$ cat src/rtl/pipe_ctrl_pkg.sv
`default_nettype none
// ============================================================================
// Module      : pipe_ctrl_pkg
// Description : Shared types and default sizes for the pipeline stall/flush
//               sequencer.
// Revision    : 1.0 - initial release
// ============================================================================
package pipe_ctrl_pkg;

    // Sequencer states: free-running, waiting on data memory, one release cycle
    typedef enum logic [1:0] {
        RUN      = 2'd0,
        MEM_WAIT = 2'd1,
        MEM_DONE = 2'd2
    } state_t;

    localparam int unsigned c_default_timeout_w   = 8;
    localparam int unsigned c_default_stall_cnt_w = 32;
    localparam int unsigned c_default_flush_cnt_w = 16;

endpackage : pipe_ctrl_pkg
`default_nettype wire

$ cat src/rtl/sat_counter.sv
`default_nettype none
// ============================================================================
// Module      : sat_counter
// Description : Event counter that sticks at all-ones instead of wrapping.
//               clr_i is a synchronous clear and wins over inc_i.
// Revision    : 1.0 - initial release
// ============================================================================
module sat_counter #(
    parameter int unsigned WIDTH = 8
) (
    input  logic             clk,
    input  logic             inc_i,
    input  logic             clr_i,
    output logic [WIDTH-1:0] cnt_o
);

    logic [WIDTH-1:0] r_cnt;

    // Count qualifying cycles, holding once the maximum value is reached
    always_ff @(posedge clk) begin
        if (clr_i) begin
            r_cnt <= '0;
        end else if (inc_i && (r_cnt != {WIDTH{1'b1}})) begin
            r_cnt <= r_cnt + WIDTH'(1);
        end
    end

    assign cnt_o = r_cnt;

endmodule : sat_counter
`default_nettype wire

$ cat src/rtl/pipe_stall_ctrl.sv
`default_nettype none
// ============================================================================
// Module      : pipe_stall_ctrl
// Description : Central stall/flush sequencer. Merges load-use stalls, branch
//               flushes and the data-memory handshake into per-stage enables,
//               and keeps stall/flush performance counters plus a sticky
//               memory-timeout flag.
// Revision    : 1.0 - initial release
// ============================================================================
module pipe_stall_ctrl
    import pipe_ctrl_pkg::*;
#(
    parameter int unsigned TIMEOUT_W   = c_default_timeout_w,
    parameter int unsigned STALL_CNT_W = c_default_stall_cnt_w,
    parameter int unsigned FLUSH_CNT_W = c_default_flush_cnt_w
) (
    input  logic                   clk_i,
    input  logic                   rst_i,
    input  logic                   LoadUse_i,
    input  logic                   Flush_i,
    input  logic                   EXMEM_MemRead_i,
    input  logic                   EXMEM_MemWrite_i,
    input  logic                   MemAck_i,
    output logic                   MemReq_o,
    output logic                   PCWrite_o,
    output logic                   IFID_Write_o,
    output logic                   IFID_Flush_o,
    output logic                   IDEX_Write_o,
    output logic                   IDEX_NoOp_o,
    output logic                   EXMEM_Write_o,
    output logic                   MEMWB_Write_o,
    output logic                   MemErr_o,
    output logic [STALL_CNT_W-1:0] StallCycles_o,
    output logic [FLUSH_CNT_W-1:0] FlushCount_o
);

    localparam logic [TIMEOUT_W-1:0] c_wait_max = {TIMEOUT_W{1'b1}};

    state_t               r_state;
    state_t               w_state_next;
    logic [TIMEOUT_W-1:0] r_wait_cnt;
    logic [TIMEOUT_W-1:0] w_wait_inc;
    logic                 r_mem_err;
    logic                 w_access;
    logic                 w_timeout;
    logic                 w_freeze;

    assign w_access   = EXMEM_MemRead_i | EXMEM_MemWrite_i;
    assign w_wait_inc = r_wait_cnt + TIMEOUT_W'(1);
    // The timeout cycle is the one in which the count of wait cycles reaches
    // all-ones, so the request is held for exactly 2^TIMEOUT_W-1 cycles.
    assign w_timeout  = (r_state == MEM_WAIT) && (w_wait_inc == c_wait_max);
    // In MEM_DONE the access belongs to the departing instruction, so only
    // RUN may start a new freeze.
    assign w_freeze   = ((r_state == RUN) && w_access) || (r_state == MEM_WAIT);

    // State register
    always_ff @(posedge clk_i) begin
        if (rst_i) begin
            r_state <= RUN;
        end else begin
            r_state <= w_state_next;
        end
    end

    // Next-state logic for the memory handshake
    always_comb begin
        w_state_next = r_state;
        case (r_state)
            RUN:      if (w_access) w_state_next = MEM_WAIT;
            MEM_WAIT: if (MemAck_i || w_timeout) w_state_next = MEM_DONE;
            MEM_DONE: w_state_next = RUN;
            default:  w_state_next = RUN;
        endcase
    end

    // Wait counter: zeroed when the request is launched, counts wait cycles
    always_ff @(posedge clk_i) begin
        if (rst_i) begin
            r_wait_cnt <= '0;
        end else if ((r_state == RUN) && w_access) begin
            r_wait_cnt <= '0;
        end else if (r_state == MEM_WAIT) begin
            r_wait_cnt <= w_wait_inc;
        end
    end

    // Sticky timeout flag; an ack in the timeout cycle is a normal completion
    always_ff @(posedge clk_i) begin
        if (rst_i) begin
            r_mem_err <= 1'b0;
        end else if (w_timeout && !MemAck_i) begin
            r_mem_err <= 1'b1;
        end
    end

    assign MemErr_o = r_mem_err;

    // Per-stage control decode: reset, then freeze, then load-use over flush
    always_comb begin
        PCWrite_o     = 1'b0;
        IFID_Write_o  = 1'b0;
        IFID_Flush_o  = 1'b0;
        IDEX_Write_o  = 1'b0;
        IDEX_NoOp_o   = 1'b0;
        EXMEM_Write_o = 1'b0;
        MEMWB_Write_o = 1'b0;
        MemReq_o      = 1'b0;
        if (rst_i) begin
            IDEX_NoOp_o = 1'b1;
        end else if (w_freeze) begin
            MemReq_o = (r_state == MEM_WAIT);
        end else begin
            PCWrite_o     = 1'b1;
            IFID_Write_o  = 1'b1;
            IDEX_Write_o  = 1'b1;
            EXMEM_Write_o = 1'b1;
            MEMWB_Write_o = 1'b1;
            if (LoadUse_i) begin
                // Branch operands are not ready yet, so the flush waits
                PCWrite_o    = 1'b0;
                IFID_Write_o = 1'b0;
                IDEX_NoOp_o  = 1'b1;
            end else if (Flush_i) begin
                IFID_Flush_o = 1'b1;
            end
        end
    end

    sat_counter #(
        .WIDTH (STALL_CNT_W)
    ) u_stall_cnt (
        .clk   (clk_i),
        .inc_i (!PCWrite_o),
        .clr_i (rst_i),
        .cnt_o (StallCycles_o)
    );

    sat_counter #(
        .WIDTH (FLUSH_CNT_W)
    ) u_flush_cnt (
        .clk   (clk_i),
        .inc_i (IFID_Flush_o),
        .clr_i (rst_i),
        .cnt_o (FlushCount_o)
    );

endmodule : pipe_stall_ctrl
`default_nettype wire
$ cat config.mk
export PLATFORM = asap7
export DESIGN_NAME = pipe_stall_ctrl
export DESIGN_NICKNAME = d
export VERILOG_FILES = /design/src/rtl/pipe_ctrl_pkg.sv /design/src/rtl/sat_counter.sv /design/src/rtl/pipe_stall_ctrl.sv
export SDC_FILE = /design/constraint.sdc
export NUM_CORES = 1
export LEC_CHECK = 0
export BUFFER_PORTS_ARGS = -buffer_cell BUFx2_ASAP7_75t_R
export CELL_PAD_IN_SITES_DETAIL_PLACEMENT = 1
export CELL_PAD_IN_SITES_GLOBAL_PLACEMENT = 2
export CORE_ASPECT_RATIO = 0.9
export CORE_MARGIN = 1
export CORE_UTILIZATION = 30
export CORNER = TC
export CTS_CLUSTER_DIAMETER = 10
export CTS_CLUSTER_SIZE = 16
export DETAILED_ROUTE_END_ITERATION = 10
export MAX_ROUTING_LAYER = M5
export PLACE_DENSITY_LB_ADDON = 0.1
export SKIP_CTS_REPAIR_TIMING = 1
export SYNTH_ARGS = -nofsm -noshare
export SYNTH_HDL_FRONTEND = slang
export SYNTH_HIERARCHICAL = 1
export SYNTH_MINIMUM_KEEP_SIZE = 0
export SYNTH_SLANG_ARGS = --single-unit
$ cat constraint.sdc
# times in ps, capacitances in fF
create_clock -name clk_i -period 1110 [get_ports clk_i]
set_clock_uncertainty 15 [all_clocks]
set_input_delay 166.5 -clock clk_i [delete_from_list [all_inputs] [get_ports clk_i]]
set_output_delay 166.5 -clock clk_i [all_outputs]
set_load 0.5 [all_outputs]
==> impl_summary.md, run 1 <==
Status
The flow ran to the end, and the final reports show no timing, DRC or antenna violations.

Timing
The fmax is 1680 MHz. Setup repair after global routing left no endpoint under its margin. The worst path needs 597 ps of the cycle, external delays included. The total count of hold-check failures in the final report is 0. Measured against its own limit, the worst slew margin works out to 0.454.

The max-slew violation total from the final report was 0. The setup-violating endpoint count in the final report is 0. For the pin with the worst max-slew slack, the measured transition is roughly 170 ps. The total negative slack for setup checks is 0 ps.

The ratio of final minimum period to clock period is 0.537.

Power
The leakage power figure is 0.0486 uW. In this run the power density over the cells is 2310 nW/um2. The worst-case IR drop observed on VDD is 0.000752 V. The overall power is 125 uW.

GRT
The total grt overflow is 0. The maximum number of pins on one net before global-route repair is 40. For this run, the total global-route usage over all layers was measured as 0.0830. The number of global-route vias before repair is 3314. The first-pass GRT wire length is 1710 um.

Die
The region available for standard cell placement spans 152 um2. Pin placement for this block handled 64 I/O pins. The die covers 209 um2. The horizontal die dimension is 15.1 um.

The vertical extent of the die is 13.8 um. The number of cell rows is 43. The initial standard-cell utilization of the core is 0.307.

Worst setup path
The worst setup path is of the input port to output port kind. The number of buffers and inverters on the critical path is 3. STA classifies the critical path startpoint as an input port.

The required time at the worst-slack endpoint is 929 ps. The category of the worst setup path capture point is an output port. Among all stages on the critical path, the largest delay is contributed by BUFx3_ASAP7_75t_R. For the worst setup path, the data arrival time is between 400 and 500 ps. On the critical path the largest part of the delay comes from buffers and inverters.

Of all nets on the critical path, the largest fanout is 39. Walking the worst path, the cells encountered are BUFx2 > BUFx3 > AO211x2 > NOR2x2 > AND2x2 > BUFx2. Across all register-to-register paths, the minimum setup slack is approximately 690 ps. By instance count, the cell type seen most on the critical path is BUFx2_ASAP7_75t_R. In this design, the stage delay of the slowest critical-path cell is 78 ps.

Detailed routing
The first detailed-routing pass took 3 iterations. The number of antenna-violating nets in the routed design is 0. The routed wire length is 1050 um. The average via count per standard cell is 6.52.

The average wire per cell in the routed design is roughly 2.0 um. For this run, design rule violations remaining after detail routing come to 0. The M3 wire length is 460 um.

The M2 layer wirelength in the final routing is 496 um. The number of vias in the routed layout is 3346. The M4 layer wire length in the routed design is 55 um.

In this run, the number of DRC markers left after iteration 0 of detailed routing was 65.

Clock network
TritonCTS built the clock tree. Counting every sink on the clock net gives 59. Clock-pin slew was measured on the worst setup and hold paths at 19 ps. Clock tree synthesis selected as its root buffer the cell BUFx4_ASAP7_75t_R. The clock passes through at most 2 buffers.

The clock latency on the worst-skew pair is ~60 ps. In this run, CTS created clock tree buffers numbering 9. The number of H-tree levels is 3.

Synthesis
After synthesis the cells add up to 46.6 um2. When the netlist entered floorplanning its net count stood at around 370. Dividing the synthesized area by the synthesized cell count gives 0.129 um2. The Yosys step of the flow raised 34 warnings.

Synthesis instantiated 38 different standard cells from the library. The number of flip-flops and latches in the synthesized netlist is 59. The post-synthesis cell count is ~360.

The fraction of the yosys area taken by sequential cells is 0.369.

Place
The final weighted congestion of routability-driven global placement is 0.556. Port buffering added 63 buffers. After legalization and detailed placement, the total HPWL measured 785 um.

Job
Max-cap violations in this run came to 0.

Cells and area
The flip-flop and latch area is 17.2 um2. The final-layout fill cell count is about 910. After the last flow step, the layout net total stands at 429. The repair_antennas step left the layout with diodes totalling 0.

The area taken by multi-input logic gates is between 20 and 30 um2. The layout-stage area growth over the synthesis result is 16.4%. In the final layout, the share of cells above drive strength 1 is 0.323.

Hold path
The type of the worst min-delay path is flip-flop to flip-flop.
## kinds of logic (layout without fill, tap and decap cells)
group / Yosys count / count (layout) / share of synthesized area
simple gates: 146 / 146 / 0.319
buf+inv: 80 / 146 / 0.0929
compound gates: 60 / 60 / 0.162
flops: 59 / 59 / 0.369
xor+xnor: 16 / 16 / 0.0578
## flip-flops by register name, summed over array words and instances, names as in the netlist
signal	count
MemErr_o	1
u_flush_cnt/cnt_o	16
r_state	2
r_wait_cnt	8
u_stall_cnt/cnt_o	32
## cell usage after synthesis, drive strengths merged
master	count	area share
NAND3	1	0.0034
OR2	7	0.013
INV	66	0.064
OR5	8	0.020
OR3	22	0.042
DFFHQN	59	0.37
BUF	14	0.029
AOI21	8	0.020
NAND2	3	0.0056
AND5	3	0.0075
NOR2	32	0.073
AND4	10	0.023
OA21	4	0.0088
OA211	9	0.023
AO32	2	0.0053
AO211	1	0.0050
AO21	13	0.024
XNOR2	14	0.051
AOI211	7	0.026
NOR3	5	0.017
OAI21	11	0.028
OR4	31	0.068
AND3	18	0.034
AOI221	5	0.022
AND2	6	0.011
XOR2	2	0.0069
## stage by stage
stage                     setup slack (ps)  hold WS [ps]  cell area, um2  std cells   util
after floorplan                        640          36.0            46.6        361      -
after global placement                 517          39.1            52.5        497  0.346
after detailed placement               514          38.8            52.5        497  0.346
after CTS                              514          38.9            54.3        513  0.358
after global routing                   505          40.8            54.3        513  0.358
final                                  513          38.4            54.3        513  0.358
## worst paths after layout
check,endpoint,start,depth (start not counted)
setup / recovery,IFID_Flush_o,rst_i,6
hold / removal,MemErr_o$_SDFFE_PP0P_,MemErr_o$_SDFFE_PP0P_,1
setup reg to reg,u_stall_cnt/cnt_o[15]$_SDFFE_PP0P_,u_stall_cnt/cnt_o[0]$_SDFFE_PP0P_,5
hold reg to reg,MemErr_o$_SDFFE_PP0P_,MemErr_o$_SDFFE_PP0P_,1
## cell type report
| type | instances | share of cell area |
|---|---|---|
| Timing Repair Buffer | 64 | 0.0863 |
| Sequential cell | 59 | 0.317 |
| Inverter | 66 | 0.0551 |
| Clock buffer | 16 | 0.0328 |
| Multi-Input combinational cell | 222 | 0.463 |
| Tap cell | 86 | 0.0462 |
## worst reg2reg max path, stage delays in order (launching register included)
cell,delay (ps)
DFFHQNx1_ASAP7_75t_R,76
OR4x1_ASAP7_75t_R,66
OR4x2_ASAP7_75t_R,64
OAI21x1_ASAP7_75t_R,81
NOR2x1_ASAP7_75t_R,61
OA211x2_ASAP7_75t_R,48
## power by group
group / internal (uW) / switching, uW
clock network: 27.9 / 22.5
registers: 64.0 / 1.43
logic: 3.99 / 5.48
total: 95.8 / 29.4
## routing by layer
layer | vias up | GRT usage | share of wire
M1 | 1367 | - | -
M2 | 1811 | 0.157 | 0.47
M3 | 123 | 0.113 | 0.44
M4 | 45 | 0.0256 | 0.053
M5 | 0 | 0.0186 | 0.032
M6 | 0 | - | 0
M7 | - | - | 0
## placed cells by master, fill, tap and decap left out, types with 3 or more instances in the layout
master                 n
AND2x2_ASAP7_75t_R     6
AND3x1_ASAP7_75t_R    16
AND4x1_ASAP7_75t_R     6
AND4x2_ASAP7_75t_R     4
AND5x1_ASAP7_75t_R     3
AO21x1_ASAP7_75t_R    13
AOI211x1_ASAP7_75t_R   7
AOI21x1_ASAP7_75t_R    8
AOI221x1_ASAP7_75t_R   5
BUFx2_ASAP7_75t_R     66
BUFx4_ASAP7_75t_R      9
DFFHQNx1_ASAP7_75t_R  59
INVx1_ASAP7_75t_R     63
NAND2x1_ASAP7_75t_R    3
NOR2x1_ASAP7_75t_R    22
NOR2x2_ASAP7_75t_R    10
NOR3x1_ASAP7_75t_R     5
OA211x2_ASAP7_75t_R    9
OA21x2_ASAP7_75t_R     4
OAI21x1_ASAP7_75t_R   11
OR2x2_ASAP7_75t_R      7
OR3x1_ASAP7_75t_R     20
OR4x1_ASAP7_75t_R     29
OR5x1_ASAP7_75t_R      8
XNOR2x1_ASAP7_75t_R    9
XNOR2x2_ASAP7_75t_R    5
Note: power is estimated with default switching activity, not from simulation.
==> run 2, diff against run 1 <==
clock period = 530 ps   (was 1110 ps; I/O delays follow)
==> run 2 against run 1 <==
Non-clock buffer count did not move; cell area fell by 0.38%; critical endpoint is now u_stall_cnt/cnt_o[15]$_SDFFE_PP0P_; worst setup slack got worse by 390 ps; clock power rose by 94%; final cell count fell by 0.19%.
==> impl_summary.md, run 2 (synthesis results as in run 1) <==
Place
The final weighted congestion of routability-driven global placement is 0.565 (+1.5%). The total half-perimeter wirelength after legalization and detailed placement was 807 um (+2.8%). The count of port buffers added during placement is 63 (unchanged). The post-placement setup slack came to 119 ps (-395 ps).

Die
The vertical extent of the die is 13.8 um (unchanged). The area enclosed by the die boundary is 209 um2 (unchanged). The horizontal die dimension is 15.1 um (unchanged).

The number of placed I/O pins came to 64 (unchanged). The initial standard-cell utilization of the core is 0.307 (unchanged). The area of the core region is 152 um2 (unchanged). The number of cell rows is 43 (unchanged).

Timing
The setup-violating endpoint count in the final report was 0 (unchanged). The slack of the critical path is 119 ps (-395 ps). For this run, the top clock speed supported by timing is about 2400 MHz. The total count of hold-check failures in the final report is 0 (unchanged). The ratio of final minimum period to clock period is 0.776. The time the worst path needs with I/O delays and setup is slightly above 400 ps. The tightest slew margin relative to the limit is 0.491 (+0.0364). The max-slew violation total from the final report was 0 (unchanged). The slew at the pin with the worst max-slew slack came to 163 ps (-11.6 ps).

Setup repair after global routing left no endpoint under its margin. The total negative slack for setup checks is 0 ps (unchanged).

Detailed routing
The M3 wire length is 477 um (+3.7%). The number of antenna-violating nets in the routed design is 0 (unchanged). The number of iterations in the first detailed-routing pass is 2 (-1). The iteration-0 DRC count of the detailed router is 88 (+35%). The average via count per standard cell is 6.69 (+2.5%). The remaining routing DRC violations is 0 (unchanged). The average wire per cell in the routed design is 2.09 um (+2.6%). The M2 layer wirelength in the final routing came to 496 um (unchanged). The routed wire length is 1070 um (+2.4%).

The number of vias in the routed layout is 3423 (+2.3%). The M4 layer wire length in the routed design was 57 um (+3.6%).

Clock network
Clock tree synthesis selected as its root buffer the cell BUFx4_ASAP7_75t_R. The clock latency on the worst-skew pair is 62 ps (about the same). The number of clock sinks is 59 (unchanged). The CTS tree is built. The CTS clock-pin slew for the worst setup and hold paths is 20 ps (about the same). The CTS buffer count is 9 (unchanged).

The maximum root-to-sink buffer count is 2 (unchanged). The number of H-tree levels is 3 (unchanged).

Hold path
The startpoint identified for the worst hold timing path is MemAck_i. The min-delay analysis places its worst path in the category input port to flip-flop.

Cells and area
The antenna cell count is 0 (unchanged). The final-layout fill cell count is 900 (-0.77%). The flip-flop and latch area is 17.2 um2 (unchanged). The leading cell type in the layout, fill and taps excluded is BUFx2_ASAP7_75t_R. The top cell types in the final layout, fill and taps aside, are 65 x BUFx2_ASAP7_75t_R, 63 x INVx1_ASAP7_75t_R, 59 x DFFHQNx1_ASAP7_75t_R. The area taken by multi-input logic gates is 25.1 um2 (unchanged).

The number of flip-flops in the largest register was 32 (unchanged). The net total in the final layout came to 429 (unchanged). The share of post-route cells with drive strength above 1 is 0.322 (-0.00159). The layout-stage area growth over the synthesis result is 15.9%.

Worst setup path
The cell at the slowest stage of the critical path is OAI21x1_ASAP7_75t_R. The startpoint identified for the worst register-to-register timing path is u_stall_cnt/cnt_o[0]$_SDFFE_PP0P_. The arrival time at the worst endpoint came to 454 ps (+39 ps). The required time at the worst-slack endpoint was 573 ps (-356 ps). The element type at the critical path start is a flip-flop.

The maximum cell stage delay along the critical path is 82 ps (+4 ps). The type of the worst setup path is flip-flop to flip-flop. The maximum net fanout on the critical path is 20 (-49%). The combined buffer and inverter count along the critical path is 0 (-3). STA classifies the critical path endpoint as a flip-flop. Walking the worst path, the cells encountered are OR4x1 > OR4x2 > OAI21x1 > NOR2x1 > OA211x2. The kind of cell with the highest combined delay along the critical path is simple AND/OR/NAND/NOR gates.

The most critical setup path has its startpoint at u_stall_cnt/cnt_o[0]$_SDFFE_PP0P_.

Power
The leakage power figure was 0.0483 uW (-0.61%). The power per unit of standard cell area is 4710 nW/um2 (+100%). The worst-case vdd ir drop was 0.00143 V (+90%).

GRT
The total grt overflow is 0 (unchanged). The number of global-route vias before repair was 3309 (-0.15%). The maximum number of pins on one net before global-route repair was 31 (-23%). The first-pass GRT wire length came to 1700 um (-0.53%). The overall global routing resource usage is 0.0837 (+0.000675).

Job
The max-cap check violation count was 0 (unchanged).

Status
The flow ran to the end, and the final reports show no timing, DRC or antenna violations.
-- run 2: changes by cell type in the layout (fill, tap and decap cells not counted) --
cell / previous run / this run
BUFx2_ASAP7_75t_R: 66 / 65
INVx3_ASAP7_75t_R: 1 / 2
BUFx10_ASAP7_75t_R: 2 / 1
-- run 2: path summary, 6_finish.rpt --
path / to / slack, ps / depth (start not counted)
max: u_stall_cnt/cnt_o[15]$_SDFFE_PP0P_ / 119 / 5
min: r_state[1]$_SDFFE_PP0P_ / 26 / 3
max reg2reg: u_stall_cnt/cnt_o[15]$_SDFFE_PP0P_ / 119 / 5
min reg2reg: MemErr_o$_SDFFE_PP0P_ / 38 / 1
-- run 2: tightest hold or removal path, stage by stage --
cell                 delay [ps]
BUFx2_ASAP7_75t_R            16
INVx1_ASAP7_75t_R            11
AOI21x1_ASAP7_75t_R          10
-- run 2: per-layer routing --
layer | GRT usage | part of all wire
M5 | 0.0213 | 0.038
M6 | - | 0
M3 | 0.112 | 0.44
M2 | 0.159 | 0.46
M7 | - | 0
M4 | 0.0252 | 0.053
-- run 2: stage by stage --
step	std cells	util	power (uW)	hold WS (ps)	area [um2]
after detailed placement	497	0.346	162	38.9	52.5
after global placement	497	0.346	162	38.5	52.5
after global routing	512	0.356	263	22.6	54.0
after CTS	512	0.356	257	22.8	54.0
after floorplan	361	-	159	36.0	46.6
final	512	0.356	255	26.1	54.0
-- run 2: power breakdown --
part / internal, uW / leakage, uW / switching (uW)
Clock: 49.5 / 0.00187 / 48.4
Sequential: 134 / 0.0129 / 3.03
Combinational: 8.34 / 0.0335 / 11.4
-- run 2: layout make-up --
class / instances / share of cell area
inverter: 66 / 0.0553
timing repair buffer: 64 / 0.0866
multi-input combinational: 222 / 0.464
sequential: 59 / 0.318
tap: 86 / 0.0464
clock inverter: 1 / 0.00135
clock buffer: 14 / 0.0278
